==> config.mk <==
export PLATFORM = asap7
export DESIGN_NAME = sha_message_schedule_sequencer
export DESIGN_NICKNAME = d
export VERILOG_FILES = /design/src/rtl/sha_message_schedule_sequencer.sv
export SDC_FILE = /design/constraint.sdc
export NUM_CORES = 2
export LEC_CHECK = 0
export ABC_AREA = 1
export BUFFER_PORTS_ARGS = -buffer_cell BUFx2_ASAP7_75t_R
export CORE_AREA = 1 1 31.7 39.5
export CORNER = TC
export DETAILED_ROUTE_END_ITERATION = 6
export DIE_AREA = 0 0 32.7 40.5
export GPL_ROUTABILITY_DRIVEN = 0
export PLACE_DENSITY = 0.65
export SLEW_MARGIN = 20
export SYNTH_ARGS = -nofsm -noshare
export SYNTH_HDL_FRONTEND = slang
export SYNTH_SLANG_ARGS = --single-unit
==> constraint.sdc <==
# times in ps, capacitances in fF
create_clock -name clk -period 2320 [get_ports clk]
set_clock_uncertainty 5 [all_clocks]
set_input_delay 348 -clock clk [delete_from_list [all_inputs] [get_ports clk]]
set_output_delay 348 -clock clk [all_outputs]
set_load 3 [all_outputs]
==> src/rtl/sha_message_schedule_sequencer.sv <==
// rtl/sha_message_schedule_sequencer.sv - SHA-256 message schedule sequencer (optional block prefetch via SHA_SCHED_PREFETCH_EN)
module sha_message_schedule_sequencer #(
    parameter int ROUNDS = 64
) (
    input  logic              clk,
    input  logic              rst,
    input  logic              blk_valid_i,
    output logic              blk_ready_o,
    input  logic [15:0][31:0] block_i,
    output logic              w_valid_o,
    input  logic              w_ready_i,
    output logic [31:0]       w_o,
    output logic [5:0]        t_o,
    output logic              last_o,
    output logic              busy_o
);

    typedef enum logic {
        IDLE = 1'b0,
        RUN  = 1'b1
    } state_t;

    localparam logic [5:0] T_LAST = 6'(ROUNDS - 1);

    state_t            state_q;
    logic [15:0][31:0] win_q;
    logic [5:0]        t_q;

`ifdef SHA_SCHED_PREFETCH_EN
    logic [15:0][31:0] pend_q;
    logic              pend_full_q;
`endif

    function automatic logic [31:0] sig0(input logic [31:0] x);
        return {x[6:0], x[31:7]} ^ {x[17:0], x[31:18]} ^ {3'b000, x[31:3]};
    endfunction

    function automatic logic [31:0] sig1(input logic [31:0] x);
        return {x[16:0], x[31:17]} ^ {x[18:0], x[31:19]} ^ {10'b0, x[31:10]};
    endfunction

    logic [31:0]       w_new;
    logic [15:0][31:0] win_shift_d;
    logic              xfer;
    logic              accept;

    // Next schedule word from the 16-word window; the window slides one word per transfer.
    assign w_new       = sig1(win_q[14]) + win_q[9] + sig0(win_q[1]) + win_q[0];
    assign win_shift_d = {w_new, win_q[15:1]};
    assign xfer        = (state_q == RUN) && w_ready_i;
    assign accept      = blk_valid_i && blk_ready_o;

`ifdef SHA_SCHED_PREFETCH_EN
    assign blk_ready_o = !pend_full_q;
`else
    assign blk_ready_o = (state_q == IDLE);
`endif

    // Outputs are pure decodes of registered state, so they hold steady while stalled.
    assign w_valid_o = (state_q == RUN);
    assign busy_o    = (state_q != IDLE);
    assign last_o    = (state_q == RUN) && (t_q == T_LAST);
    assign w_o       = win_q[0];
    assign t_o       = t_q;

    // Sequencer FSM: block load, word streaming, and (optionally) pending-block handoff.
    always_ff @(posedge clk or posedge rst) begin
        if (rst) begin
            state_q     <= IDLE;
            win_q       <= '0;
            t_q         <= '0;
`ifdef SHA_SCHED_PREFETCH_EN
            pend_q      <= '0;
            pend_full_q <= 1'b0;
`endif
        end else begin
            case (state_q)
                IDLE: begin
                    if (accept) begin
                        win_q   <= block_i;
                        t_q     <= '0;
                        state_q <= RUN;
                    end
                end
                RUN: begin
                    if (xfer && (t_q == T_LAST)) begin
`ifdef SHA_SCHED_PREFETCH_EN
                        // Hand the next block straight to the window so W_0 follows W_last with no bubble.
                        if (pend_full_q) begin
                            win_q       <= pend_q;
                            t_q         <= '0;
                            pend_full_q <= 1'b0;
                        end else if (accept) begin
                            win_q <= block_i;
                            t_q   <= '0;
                        end else begin
                            state_q <= IDLE;
                        end
`else
                        state_q <= IDLE;
`endif
                    end else begin
                        if (xfer) begin
                            win_q <= win_shift_d;
                            t_q   <= t_q + 6'd1;
                        end
`ifdef SHA_SCHED_PREFETCH_EN
                        if (accept) begin
                            pend_q      <= block_i;
                            pend_full_q <= 1'b1;
                        end
`endif
                    end
                end
                default: state_q <= IDLE;
            endcase
        end
    end

endmodule
==> results.yml <==
setup_path:
  crit_start: "w_ready_i"
  worst_path_dominant_cell_family: "buffers and inverters"
  r2r-start: "busy_o"
  crit_fanout: 103
  crit_path_frequent_cell: "BUFx24"
  crit_end: "win_q[381]"
  crit_type: "input pin to flip-flop"
  end_kind: "flip-flop"
  rrSetupSlack_ps: 1513
  critPathBufInv: 7
  cp.arrival_ps: 973
  slowest_delay_ps: 72
  cp_slowest_cell: "BUFx6f"
  cp.depth: 11
  r2r-end: "win_q[381]"
  cp-start-kind: "input pin"
  worstPathCellList: "BUFx2 > AND3x2 > NOR2x2 > INVx11 > BUFx24 > BUFx10 > BUFx24 > BUFx24 > BUFx6f > NOR2x1 > AO21x1"
  r2r_cells: 11
  crit_required_ps: 2408
timing:
  fin_crit_sh_pct: 38.2
  rsz0062_at_grt: "false"
  hold_viol_final: 0
  finalSetupViolations: 0
  fmax_mhz: 1130
  fin_crit_ps: 886
  slew_headroom_pct: 11.3
  slew_violations: 0
  tightest_slew_ps: 284
  setup_tns_ps: 0
die:
  die_area_mm2: 0.00132
  io_pins: 558
  initial_core_util_pct: 39.7
  die_h_um: 40.5
  fp-row-count: 142
  dieWidth_um: 32.7
  core_mm2: 0.00118
grt:
  grt_max_degree: 174
  grt_pass1_wl_mm: 19.6
  grt_pass1_vias: 29627
  grt_util_all_layers_pct: 12.3
  grt_overflow: 0
placement:
  hpwl_mm: 10.9
  numPortBuffers: 557
final_layout:
  finalNetCount: 4897
  fillCellCount: 6215
  drive_gt1_share_pct: 22.5
  diodes: 0
  area_growth_syn_to_layout_pct: 15.8
detailed_routing:
  vias: 34729
  viasPerCell: 7.39
  antenna_left: 0
  first_pass_iters: 4
  drtIter0Drc: 1041
  drc: 0
  wl_per_cell_um: 3.00
  wl_mm: 14.1
clocking:
  postCtsHoldBufs: 0
  clock_latency_ps: 108
  clk_path_buf_depth: 3
  ctsResizeCount: 0
  cts_setup_buffers: 0
  cts_tree: "built"
  cts.sinks: 519
  clk_pin_slew_ps: 19
  cts-htree-levels: 1
  cts_made_buffers: 29
  clock_tree.root_cell: "BUFx8"
synthesis:
  synth_top_area_cell: "DFFASRHQNx1"
  ys_types: 29
  yosysTopAreaCellShare_pct: 42.2
  seq_area_frac_synth_pct: 42.2
  syn_inst: 3450
  ys_seq_elements: 519
  yosysWarningCount: 1
  syn_avg_cell_area_um2: 0.135
  netlist_area_um2: 467
  synth.area.top_cells: "DFFASRHQNx1, AO21x1, NOR2x1"
status:
  outcome: "complete, no violations"
job:
  cap_violations: 0
worst_hold_path:
  hold_class: "flip-flop to flip-flop"
[cell type report]
cell class | count | area, um^2 | share of cell area [%]
multi-input cells | 2476 | 242 | 44.8
flip-flops and latches | 519 | 197 | 36.4
repair buffers | 591 | 47.4 | 8.77
tie cells | 519 | 22.7 | 4.20
clock buffers | 44 | 11.4 | 2.11
well taps | 356 | 10.4 | 1.92
inverters | 183 | 8.24 | 1.52
clock inverters | 10 | 1.49 | 0.275
[worst min-delay path by stage]
stage,startpoint,to,slack (ps),cells after the start
6_report,win_q[497],win_q[497],53,1
5_1_grt,win_q[497],win_q[497],55,1
4_1_cts,win_q[497],win_q[497],53,1
3_5_place_dp,win_q[497],win_q[497],54,1
3_3_place_gp,win_q[492],win_q[492],53,1
2_1_floorplan,win_q[501],win_q[501],52,1
[cell usage after synthesis, drive strengths merged]
master / count
AO21: 959
NOR2: 876
DFFASRHQN: 519
BUF: 271
INV: 183
XOR2: 144
NAND2: 97
AND2: 84
FA: 62
OA211: 62
OAI21: 60
AOI21: 43
OA21: 27
OR3: 17
AND3: 11
OAI22: 8
XNOR2: 8
AOI22: 6
AOI221: 4
NAND3: 4
MAJ: 1
NOR3: 1
OR2: 1
OR4: 1
TIEHI: 1
[kinds of logic after synthesis]
family / after synthesis / synth area share (%)
other: 1 / 0.00937
buffers and inverters: 454 / 5.99
AO/OA/AOI/OAI: 1169 / 23.3
AND/OR/NAND/NOR: 1092 / 20.6
adder cells (fa/ha/maj): 63 / 2.74
XOR/XNOR: 152 / 5.22
flip-flops: 519 / 42.2
[routing by layer]
metal,routed length (um),share of wire (%),track usage [%]
M7,9,0.064,0.0745
M6,8,0.057,0.0328
M5,370,2.6,2.19
M4,2280,16,5.97
M3,6320,45,22.8
M2,5120,36,29.8
[worst reg2reg max path: stages, from the launching register on]
cell	delay, ps
DFFASRHQNx1	85
INVx4	65
AND3x2	80
NOR2x2	41
INVx11	14
BUFx24	28
BUFx10	122
BUFx24	34
BUFx24	92
BUFx6f	108
NOR2x1	93
AO21x1	29
[sequential cells by signal (all words and copies together), names as in the netlist]
register,cells
win_q,480
w_o,32
t_o,6
busy_o,1
[metrics by stage]
stage                     instance area (um^2)  cells  setup WS (ps)  util, %  hold WS (ps)
final                                      540   4698           1434     45.9          53.4
after global routing                       540   4698           1456     45.9          55.2
after CTS                                  538   4692           1575     45.7          53.1
after detailed placement                   525   4638           1467     44.6          53.6
after global placement                     524   4636           1437     44.5          53.2
after floorplan                            489   3968            517        -          51.6
[cells in the final DEF, fill, tap and decap left out, types with 5 or more instances in the layout]
cell type / count
AND2x2: 84
AND3x1: 10
AO21x1: 959
AOI21x1: 43
AOI22x1: 6
BUFx10: 12
BUFx16f: 26
BUFx2: 560
BUFx24: 8
BUFx3: 14
BUFx6f: 7
BUFx8: 8
DFFASRHQNx1: 519
FAx1: 62
INVx1: 180
INVx4: 5
NAND2x1: 97
NOR2x1: 875
OA211x2: 62
OA21x2: 27
OAI21x1: 60
OAI22x1: 8
OR3x1: 17
TIEHIx1: 519
XNOR2x2: 8
XOR2x2: 144
Power is left out: the tool's default activity adds up to more than one toggle a clock period on the data nets, which glitch-free logic cannot reach.
